[src/rtl/mem_port_arbiter.sv]
// Arbitrates one single-port memory between instruction fetch and data ports; request-to-ack is 1+MEM_LAT cycles.
// A losing or late port simply keeps its request up and sees stall until its own ack; one access in flight at a time.
module mem_port_arbiter #(
  parameter int ADDR_W    = 32,
  parameter int DATA_W    = 32,
  parameter int MEM_LAT   = 2,
  parameter int DATA_PRIO = 1
) (
  input  logic              clk,
  input  logic              rstn,
  input  logic              if_req,
  input  logic [ADDR_W-1:0] if_addr,
  input  logic              if_kill,
  output logic              if_ack,
  output logic [DATA_W-1:0] if_rdata,
  input  logic              dm_req,
  input  logic              dm_we,
  input  logic [ADDR_W-1:0] dm_addr,
  input  logic [DATA_W-1:0] dm_wdata,
  input  logic [3:0]        dm_wmask,
  output logic              dm_ack,
  output logic [DATA_W-1:0] dm_rdata,
  output logic              mem_en,
  output logic              mem_we,
  output logic [ADDR_W-1:0] mem_addr,
  output logic [DATA_W-1:0] mem_wdata,
  output logic [3:0]        mem_wmask,
  input  logic [DATA_W-1:0] mem_rdata,
  output logic              if_stall,
  output logic              dm_stall,
  output logic              busy
);

  typedef enum logic [1:0] {IDLE, ISSUE, WAIT, RESP} state_t;
  localparam int CNT_W = $clog2(MEM_LAT + 1);

  state_t             state, state_nxt;
  logic               grant_dm, last_dm, kill_pend, lat_we;
  logic               pick_dm, capture, any_req;
  logic [CNT_W-1:0]   cnt;

  assign any_req = if_req | dm_req;

  always_comb begin
    pick_dm = dm_req;
    if (if_req && dm_req) pick_dm = (DATA_PRIO != 0) ? 1'b1 : !last_dm;
  end

  always_comb begin
    state_nxt = state;
    case (state)
      IDLE:    if (any_req) state_nxt = ISSUE;
      ISSUE:   state_nxt = (MEM_LAT == 1) ? RESP : WAIT;
      WAIT:    if (cnt == CNT_W'(1)) state_nxt = RESP;
      RESP:    state_nxt = IDLE;
      default: state_nxt = IDLE;
    endcase
  end

  // Read data is sampled on the edge that ends the last latency cycle.
  assign capture = (state_nxt == RESP) && (state != RESP);

  always_ff @(posedge clk) begin
    if (!rstn) state <= IDLE;
    else       state <= state_nxt;
  end

  always_ff @(posedge clk) begin
    if (!rstn) begin
      grant_dm  <= 1'b0;
      last_dm   <= 1'b0;
      kill_pend <= 1'b0;
      lat_we    <= 1'b0;
      cnt       <= '0;
      mem_en    <= 1'b0;
      mem_we    <= 1'b0;
      mem_addr  <= '0;
      mem_wdata <= '0;
      mem_wmask <= '0;
      if_rdata  <= '0;
      dm_rdata  <= '0;
    end else begin
      case (state)
        IDLE: if (any_req) begin
          grant_dm  <= pick_dm;
          mem_en    <= 1'b1;
          mem_we    <= pick_dm & dm_we;
          lat_we    <= pick_dm & dm_we;
          mem_addr  <= pick_dm ? dm_addr : if_addr;
          mem_wdata <= pick_dm ? dm_wdata : '0;
          mem_wmask <= pick_dm ? dm_wmask : 4'h0;
        end
        ISSUE: begin
          mem_en <= 1'b0;
          mem_we <= 1'b0;
          cnt    <= CNT_W'(MEM_LAT - 1);
        end
        WAIT:    cnt <= cnt - CNT_W'(1);
        RESP: begin
          last_dm   <= grant_dm;
          kill_pend <= 1'b0;
        end
        default: ;
      endcase
      if ((state == ISSUE || state == WAIT) && !grant_dm && if_kill) kill_pend <= 1'b1;
      if (capture && !lat_we) begin
        if (grant_dm) dm_rdata <= mem_rdata;
        else          if_rdata <= mem_rdata;
      end
    end
  end

  assign if_ack = (state == RESP) && !grant_dm && !(if_kill || kill_pend);
  assign dm_ack = (state == RESP) && grant_dm;
  // Stalls are held low while reset is asserted so every output is quiet in reset.
  assign if_stall = rstn & if_req & ~if_ack;
  assign dm_stall = rstn & dm_req & ~dm_ack;
  assign busy     = (state != IDLE);

endmodule

[config.mk]
export PLATFORM = asap7
export DESIGN_NAME = mem_port_arbiter
export DESIGN_NICKNAME = d
export VERILOG_FILES = /design/src/rtl/mem_port_arbiter.sv
export SDC_FILE = /design/constraint.sdc
export NUM_CORES = 1
export LEC_CHECK = 0
export BUFFER_PORTS_ARGS = -buffer_cell BUFx2_ASAP7_75t_R
export CAP_MARGIN = 20
export CORE_MARGIN = 1
export CORE_UTILIZATION = 52
export CORNER = WC
export CTS_CLUSTER_DIAMETER = 15
export DETAILED_ROUTE_END_ITERATION = 8
export GPL_TIMING_DRIVEN = 0
export PLACE_DENSITY = 0.83
export SLEW_MARGIN = 30
export SYNTH_ARGS = -nofsm -noshare
export SYNTH_HDL_FRONTEND = slang
export SYNTH_SLANG_ARGS = --single-unit
[constraint.sdc]
# times in ps, capacitances in fF
create_clock -name clk -period 500 [get_ports clk]
set_clock_uncertainty 5 [all_clocks]
set_input_delay 0 -clock clk [delete_from_list [all_inputs] [get_ports clk]]
set_output_delay 0 -clock clk [all_outputs]
set_load 2 [all_outputs]
# Word-level counts from Yosys, hierarchy flattened
# Cells that the tools add are included.
# W data, S select, Z words.
# totals
output_inout_bits	139
inputBits	138
elab_cells	65
register_bits	141
# op_classes
n_addsub	1
bitwise_logic	9
mux	14
n_reduce_logical	22
eq_ne	7
# op_table
op	count
$mux W32	2
$logic_and A1 B1 Y1	8
$pmux W2 S4	1
$reduce_and A2 Y1	4
$reduce_bool A2 Y1	4
$eq A2 B2 Y1 const B	3
$and A1 B1 Y1	5
$mux W1	5
$eq A2 B1 Y1 const B	2
$mux W2	2
$mux W4	1
$ne A2 B2 Y1 const B	2
$pmux W1 S2	2
$pmux W2 S2	1
$logic_not A1 Y1	3
$not A1 Y1	3
$logic_not A2 Y1	1
$logic_or A1 B1 Y1	2
$sub A2 B1 Y2 const B	1
$or A1 B1 Y1	1

# Longest topological paths before layout
# Gate-level depths: netlist (run 1).
# logic_depth
word_depth	7
depth_mapped	7
mapped_depth_nobuf	4

# Least setup slack after synthesis (run 1)
# No wires, ideal clock.
# synth_timing
path_type	register to register
startpoint	register state[1]
endpoint	register if_rdata[10]
n_path_buf	4
path_stages_with_launch	8
slack_ps	102.3
arrival_time_ps	365.9
synth_period_minus_slack_ps	397.7
required_ps	468.2
path_cell_list	DFFHQNx1 -> BUFx6f -> OR5x2 -> BUFx12f -> BUFx12f -> NAND2x1 -> OA211x2 -> BUFx6f
# synth_via
elab_chain_len	6
elab_cells_between_ends	12
cone_classes	5 x eq/ne; 3 x mux; 4 x reduce/logical
# synth_lines
element	line_no	rtl
from (decl)	37	state_t state, state_nxt;
from (signal assigned)	65	else state <= state_nxt;
$eq A2 B2 Y1 (tied with other cells)	51	case (state)
$pmux W2 S4	51	
$eq A2 B2 Y1	61	assign capture = (state_nxt == RESP) && (state != RESP);
$logic_and A1 B1 Y1 (*)	61	
$logic_and A1 B1 Y1 (*)	106	if (capture && !lat_we) begin
$reduce_and A2 Y1 (no line) (*)	-	
to (signal assigned)	108	else if_rdata <= mem_rdata;
to (decl)	15	output logic [DATA_W-1:0] if_rdata,
# Mark *: on every way between the ends. The rest lies on a longest branch, timed or not.
# A chain may end at the register's enable or synchronous reset.

# Worst setup path in the final report (run 1)
# layout_timing
startpoint	register state[0]
endpoint	register mem_wdata[7]
# layout_via
elab_chain_len	2
# layout_lines
element	line_no	rtl
$logic_not A2 Y1	83	case (state)
$reduce_and A2 Y1 (no line)	-	
to (signal assigned)	90	mem_wdata <= pick_dm ? dm_wdata : '0;
to (decl)	26	output logic [DATA_W-1:0] mem_wdata,
# No other way between the ends.

==> qor.csv, run 1 <==
stage,metric,value,unit
status,status,"complete, no violations",
run,Maximum Capacitance Violations,0,
worst_setup_path,Critical Path End Type,register,
drt,DR DRC count,0,
drt,Vias/cell,6.19,
drt,DRT Pass-1 Iters,4,
worst_setup_path,reg2reg start,state[0]$_SDFF_PN0_,
worst_setup_path,"Cell Chain, Critical Path","BUFx3, AND3x1, BUFx2, BUFx2, AO22x1, BUFx2, AND2x2, BUFx2",
synthesis,cell taking the most area after synthesis,DFFHQNx1,
finish,Final Util,80.5,%
timing,final number of max-transition violations,0,
drt,routed len/inst,1.93,microns
timing,slew margin rel.,71.7,%
place,Detailed Place HPWL,1770,microns
clock_tree,CTS Buffer Depth,2,
synthesis,Synth top area share,41.2,%
drt,final wirelength,2900,microns
floorplan,CORE AREA,186,sq um
timing,setup TNS,0,ps
timing,RSZ-0062 raised after global routing,no,
pwr,peak supply drop,2.37,mV
drt,DR vias,9313,
clock_tree,Worst-path clk slew,22,ps
worst_setup_path,CP required,598,ps
synthesis,leading post-synthesis cells by cell area,"DFFHQNx1 41%, OA211x2 12%, AND2x2 6.4%",
pwr,overall power,0.000832,W
synthesis,Gate Count Post-Synth,805,
worst_setup_path,startpoint type of the worst setup path,register,
floorplan,io pins,277,
floorplan,die span in y,15.8,microns
global_routing,largest net degree at the start of global routing,17,
clock_tree,"Gates resized, CTS repair",0,
timing,final period utilization,89.5,%
clock_tree,Clock Sink Count,141,
place,gp weighted congestion,0.573,
clock_tree,Setup Buffers After CTS,0,
global_routing,GRT overflow,0,
finish,antenna cells,0,
worst_setup_path,beginning of the critical path,state[0]$_SDFF_PN0_,
timing,fmax,2240,MHz
synthesis,syn_nets,943,
synthesis,Cell variety after synth,24,
timing,final setup vio count,0,
clock_tree,number of buffers created by CTS,17,
pwr,Leak Pwr,2380,nW
worst_setup_path,"CP delay by family, top",buffers and inverters,
synthesis,synth warn,1,
global_routing,vias in the first global route,8852,
hold_path,Worst Hold Launch,mem_rdata[24],
clock_tree,Worst-Skew Late Latency,122,ps
timing,measured slew at the worst slew-check pin,90.7,ps
synthesis,"Avg Cell Area, Syn",0.124,sq um
worst_setup_path,crit-path max cell delay,92,ps
finish,fin nets,1530,
finish,share of cells above drive strength 1,69.0,%
synthesis,"Cell Area, Synth",99.7,sq um
worst_setup_path,CP arrival,545,ps
hold_path,Tightest Hold Check Type,in -> reg,
floorplan,die area,251,sq um
synthesis,total of flip-flops plus latches after synthesis,141,
clock_tree,clock root buffer,BUFx4,
floorplan,starting density of the core,53.6,%
clock_tree,Post-CTS Hold Fix Bufs,243,
clock_tree,H-tree depth,4,
global_routing,global-route wire length before repair,4200,microns
pwr,Power Density,5560,mW/mm^2
drt,post-route ant nets,0,
timing,endpoints failing hold,0,
clock_tree,CTS tree,done,
finish,Area Growth Syn to Fin,50.0,%
worst_setup_path,"Slowest-stage cell, CP",DFFHQNx1,
worst_setup_path,"Top cell by count, worst path",BUFx2,
place,Port Buffer Count,275,
worst_setup_path,"Max FO, Critical Path",10,
drt,DRT iter0 DRCs,128,
floorplan,Std-Cell Rows,50,
floorplan,DIE WIDTH,15.8,microns
timing,Tmin final,447,ps
worst_setup_path,critical path class,reg -> reg,
synthesis,"Seq/Total Area, Yosys",41.2,%
global_routing,GRT Overall Usage,13.2,%
worst_setup_path,Bufs and invs on worst path,5,
finish,Final Instance Area,150,sq um
place,area of placed instances,123,sq um
==> final timing paths <==
check	slack, ps	cells past startpoint	endpoint
worst max-delay path	53	8	mem_wdata[7]$_SDFFE_PN0P_
worst min-delay path	4	5	dm_rdata[24]$_SDFFE_PN0P_
worst max register to register	53	8	mem_wdata[7]$_SDFFE_PN0P_
worst min register to register	109	2	mem_we$_SDFFE_PN0P_
==> synthesized netlist by cell type <==
master	instances
AO21x2	1
XNOR2x2	1
OA21x2	4
AO22x1	36
OR3x1	1
BUFx6f	31
OR5x2	1
OR2x2	33
AND5x1	1
AND2x2	73
BUFx12f	7
NOR2x1	4
DFFHQNx1	141
AO21x1	66
NAND2x1	36
OA211x2	101
OR2x4	1
BUFx2	76
INVx1	144
AND4x2	1
AND3x1	5
XOR2x2	1
BUFx3	39
AND4x1	1
==> flip-flops by register name (all words and copies together), names as in the netlist, 2 cells and up <==
name,count
dm_rdata,32
state,2
mem_wdata,32
mem_addr,32
cnt,2
mem_wmask,4
if_rdata,32
==> worst reg2reg max path: stages (launching register included) <==
cell and delay (ps):
DFFHQNx1 92, BUFx3 51, AND3x1 48, BUFx2 53, BUFx2 57, AO22x1 43, BUFx2 29, AND2x2 27
BUFx2 25
==> kinds of logic (layout without fill, tap and decap cells) <==
kind of cell / Yosys count / in the layout / synth area share [%]
flip-flops: 141 / 141 / 41.2
AND/OR/NAND/NOR: 157 / 157 / 13.9
XOR/XNOR: 2 / 2 / 0.322
AO/OA/AOI/OAI: 208 / 208 / 22.9
buffers and inverters: 297 / 896 / 21.7
==> layout make-up <==
type | instances | area [sq um]
Sequential cell | 141 | 41.1
Multi-Input combinational cell | 367 | 37.0
Fill cell | 762 | 36.3
Tap cell | 100 | 2.92
Inverter | 144 | 6.30
Clock buffer | 25 | 5.03
Timing Repair Buffer | 568 | 41.4
Buffer | 153 | 15.3
Clock inverter | 6 | 0.510
==> cell usage in the layout, fill, tap and decap left out, types with 2 or more instances in the layout <==
cell type,instances
AND2x2,73
AO21x1,66
BUFx12f,7
INVx1,144
OA211x2,101
NOR2x1,4
AND3x1,5
OR2x2,33
BUFx2,646
BUFx6f,31
INVx3,4
OA21x2,4
BUFx10,18
BUFx4f,2
NAND2x1,36
BUFx24,2
BUFx3,39
AO22x1,36
DFFHQNx1,141
==> power breakdown <==
group	total [W]	internal (W)	switching, W
logic	0.000245	0.000140	0.000103
clock network	0.000272	0.000168	0.000105
registers	0.000314	0.000303	0.0000104
total	0.000832	0.000611	0.000218
==> per-stage QoR <==
step	hold WS [ps]	setup WS, ps	instances
after global placement	57.4	89.6	1180
after global routing	0.277	36.6	1504
after detailed placement	57.6	89.9	1180
after CTS	-50.4	57.0	1454
after floorplan	24.7	102	805
final	4.14	52.6	1504
==> metal layers <==
layer  wire, microns  up-vias  GRT usage, %  share of wire, %
M7                 0        -             0                 0
M2               904     4730          25.3                31
M4               358      195          5.88                12
M3              1440      721          27.7                50
M6                 0        0             0                 0
M5               199        4          5.39               6.9
M1                 -     3663             -                 -
(Power assumes the default switching activity.)
==> run 2: changes to the inputs <==
--- a/config.mk
+++ b/config.mk
@@ -5,6 +5,7 @@
 export SDC_FILE = /design/constraint.sdc
 export NUM_CORES = 1
 export LEC_CHECK = 0
+export ABC_AREA = 1
 export BUFFER_PORTS_ARGS = -buffer_cell BUFx2_ASAP7_75t_R
 export CAP_MARGIN = 20
 export CORE_MARGIN = 1
@@ -13,7 +14,7 @@
 export CTS_CLUSTER_DIAMETER = 15
 export DETAILED_ROUTE_END_ITERATION = 8
 export GPL_TIMING_DRIVEN = 0
-export PLACE_DENSITY = 0.83
+export PLACE_DENSITY = 0.82
 export SLEW_MARGIN = 30
 export SYNTH_ARGS = -nofsm -noshare
 export SYNTH_HDL_FRONTEND = slang
==> qor.csv, run 2 <==
stage,metric,value,unit,change
clock_tree,clock root buffer,BUFx4,,
clock_tree,CTS Buffer Depth,2,,unchanged
worst_setup_path,register-to-register path setup slack,9,ps,-43 ps
synthesis,Cell variety after synth,25,,+4.2%
floorplan,die span in y,16.2,microns,+1.9%
place,area of placed instances,127,sq um,+3.6%
floorplan,CORE AREA,198,sq um,+6.4%
synthesis,syn_nets,918,,-2.7%
timing,final period utilization,98.1,%,+8.6 points
timing,endpoints failing hold,5,,+5
finish,fin nets,1739,,+14%
synthesis,total of flip-flops plus latches after synthesis,141,,unchanged
pwr,Net Sw Frac,30.6,%,+4.4 points
synthesis,Synth top area share,39.5,%,-1.8 points
synthesis,cell with the most instances after synthesis,INVx1,,
worst_setup_path,Critical Path End Type,register,,
synthesis,leading post-synthesis cells by cell area,"DFFHQNx1 39%, AOI21x1 14%, NAND3x1 9.9%",,
pwr,Power Internal,0.000578,W,-5.5%
hold_path,Tightest Hold Check Type,in -> reg,,
worst_setup_path,"Max FO, Critical Path",10,,unchanged
clock_tree,number of buffers created by CTS,17,,unchanged
place,Port Buffer Count,274,,-0.36%
finish,Fillers,650,,-15%
timing,Tmin final,491,ps,+43.2 ps
synthesis,"Seq/Total Area, Yosys",39.5,%,-1.8 points
pwr,Leak Pwr,2260,nW,-4.9%
global_routing,vias in the first global route,9201,,+3.9%
clock_tree,Worst-path clk slew,25,ps,+3 ps
timing,RSZ-0062 raised after global routing,no,,
worst_setup_path,CP required,598,ps,about the same
pwr,Reg power frac,35.7,%,-2.1 points
worst_setup_path,reg2reg start,state[0]$_SDFF_PN0_,,
timing,fmax,2040,MHz,-8.8%
hold_path,hold depth,6,,+1
global_routing,GRT Overall Usage,13.8,%,+0.68 points
synthesis,cell taking the most area after synthesis,DFFHQNx1,,
pwr,switching pwr,0.000255,W,+17%
synthesis,Post-synth ARST share,0,%,unchanged
timing,final setup vio count,0,,unchanged
pwr,peak supply drop,2.92,mV,+23%
drt,DR DRC count,0,,unchanged
pwr,power share of the clock group,36.0,%,+3.2 points
global_routing,GRT overflow,0,,unchanged
finish,Final Instance Area,172,sq um,+15%
place,gp weighted congestion,0.570,,-0.59%
timing,final hold slack,-22.9,ps,-27.0 ps
timing,final number of max-transition violations,0,,unchanged
floorplan,starting density of the core,52.6,%,-1.0 points
worst_setup_path,critical path class,reg -> reg,,
floorplan,io pins,277,,unchanged
worst_setup_path,beginning of the critical path,state[0]$_SDFF_PN0_,,
timing,setup TNS,0,ps,unchanged
worst_setup_path,FF-to-FF path depth,8,,unchanged
drt,DRT Pass-1 Iters,4,,unchanged
drt,DR vias,11400,,+22%
floorplan,DIE WIDTH,16.2,microns,+1.9%
finish,Area Growth Syn to Fin,65.3,%,
worst_setup_path,CP arrival,588,ps,+43 ps
synthesis,"Cell Area, Synth",104,sq um,+4.4%
drt,routed len/inst,2.27,microns,+18%
synthesis,"Avg Cell Area, Syn",0.134,sq um,+7.8%
synthesis,synth warn,1,,unchanged
worst_setup_path,Setup crit end,mem_wdata[11]$_SDFFE_PN0P_,,
pwr,Power Density,4850,mW/mm^2,-13%
floorplan,die area,261,sq um,+3.9%
finish,antenna cells,0,,unchanged
drt,DRT iter0 DRCs,212,,+66%
worst_setup_path,FF-to-FF End,mem_wdata[11]$_SDFFE_PN0P_,,
worst_setup_path,startpoint type of the worst setup path,register,,
clock_tree,CTS tree,done,,
finish,most frequent cells in the layout,"854 x BUFx2, 144 x INVx1, 141 x DFFHQNx1, 129 x AOI21x1, 65 x OAI21x1",,
clock_tree,Setup Buffers After CTS,0,,unchanged
clock_tree,Clock Sink Count,141,,unchanged
drt,Vias/cell,6.61,,+6.7%
place,Detailed Place HPWL,1840,microns,+4.1%
global_routing,largest net degree at the start of global routing,17,,unchanged
run,Maximum Capacitance Violations,0,,unchanged
clock_tree,Worst-Skew Late Latency,125,ps,+3 ps
clock_tree,H-tree depth,4,,unchanged
synthesis,Post-synth top cells,"144 x INVx1, 141 x DFFHQNx1, 129 x AOI21x1",,
global_routing,global-route wire length before repair,4600,microns,+9.6%
timing,measured slew at the worst slew-check pin,155,ps,+64.4 ps
finish,"most common cell after layout, fill and taps aside",BUFx2,,
status,failing checks,negative hold slack,,
timing,slew margin rel.,51.5,%,-20 points
drt,post-route ant nets,0,,unchanged
finish,share of cells above drive strength 1,58.7,%,-10 points
synthesis,Gate Count Post-Synth,780,,-3.1%
status,status,"finished, violations left",,
floorplan,Std-Cell Rows,52,,+4.0%
synthesis,Most used DFF post-synth,DFFHQNx1,,
drt,final wirelength,3890,microns,+34%
pwr,Logic pwr share,28.3,%,-1.2 points
## run 2: metrics by stage
stage | cells | util (%) | total power (W) | setup slack (ps)
after global placement | 1158 | 64.3 | 0.000467 | 83.8
after global routing | 1718 | 87.0 | 0.000852 | 1.63
after floorplan | 780 | - | 0.000418 | 110
after detailed placement | 1158 | 64.3 | 0.000467 | 79.7
after CTS | 1430 | 76.4 | 0.000791 | 22.5
final | 1718 | 87.0 | 0.000836 | 9.44
## run 2: critical path, cell delays in order, from the launching register on
cell      delay, ps
DFFHQNx1        119
NAND2x2          44
OR2x2            42
BUFx2            52
BUFx2            79
AOI22x1          37
BUFx2            40
NOR2x1           14
BUFx2            32
## run 2: how the worst min path moves through the flow
stage / start / endpoint / slack [ps]
floorplan: dm_wdata[0] / mem_wdata[0]$_SDFFE_PN0P_ / 3
global placement: dm_wdata[24] / mem_wdata[24]$_SDFFE_PN0P_ / 31
detailed placement: dm_wdata[18] / mem_wdata[18]$_SDFFE_PN0P_ / 32
CTS: if_addr[27] / mem_addr[27]$_SDFFE_PN0P_ / -95
global route: dm_addr[8] / mem_addr[8]$_SDFFE_PN0P_ / -27
finish: dm_addr[31] / mem_addr[31]$_SDFFE_PN0P_ / -23
## run 2: cells by family after synthesis
kind of cell,count (synthesis),synth area share [%]
DFF,141,39.5
AOI/OAI and AO/OA,272,30.4
and+or+nand+nor,156,18.0
buffers and inverters,211,12.0
## run 2: layout make-up
cell class | instances | area, sq um | share of cell area, %
Multi-Input combinational cell | 428 | 50.5 | 29.3
Tap cell | 104 | 3.03 | 1.76
Inverter | 146 | 6.44 | 3.74
Timing Repair Buffer | 802 | 58.5 | 34.0
Sequential cell | 141 | 41.1 | 23.9
Clock buffer | 22 | 5.09 | 2.96
Buffer | 65 | 6.09 | 3.54
Clock inverter | 10 | 1.44 | 0.838
## run 2: repair_timing
item                      in CTS  in global routing
resized for setup              0                  0
hold buffers                 240                288
hold endpoints to repair     140                111
## run 2: metal layers
metal	global-route usage, %	up-vias	routed length [microns]
M6	0.0242	6	2
M5	5.90	8	273
M3	28.9	986	2060
M7	0.196	-	19
M1	-	4161	-
M2	25.7	5918	1090
M4	6.99	274	447
## run 2: power groups by stage
stage                     clock [W]  combinational [W]  sequential [W]
final                      0.000300           0.000237        0.000299
after global routing       0.000309           0.000244        0.000299
after CTS                  0.000297           0.000196        0.000297
after detailed placement          0           0.000161        0.000306
after global placement            0           0.000161        0.000306
after floorplan                   0           0.000113        0.000305
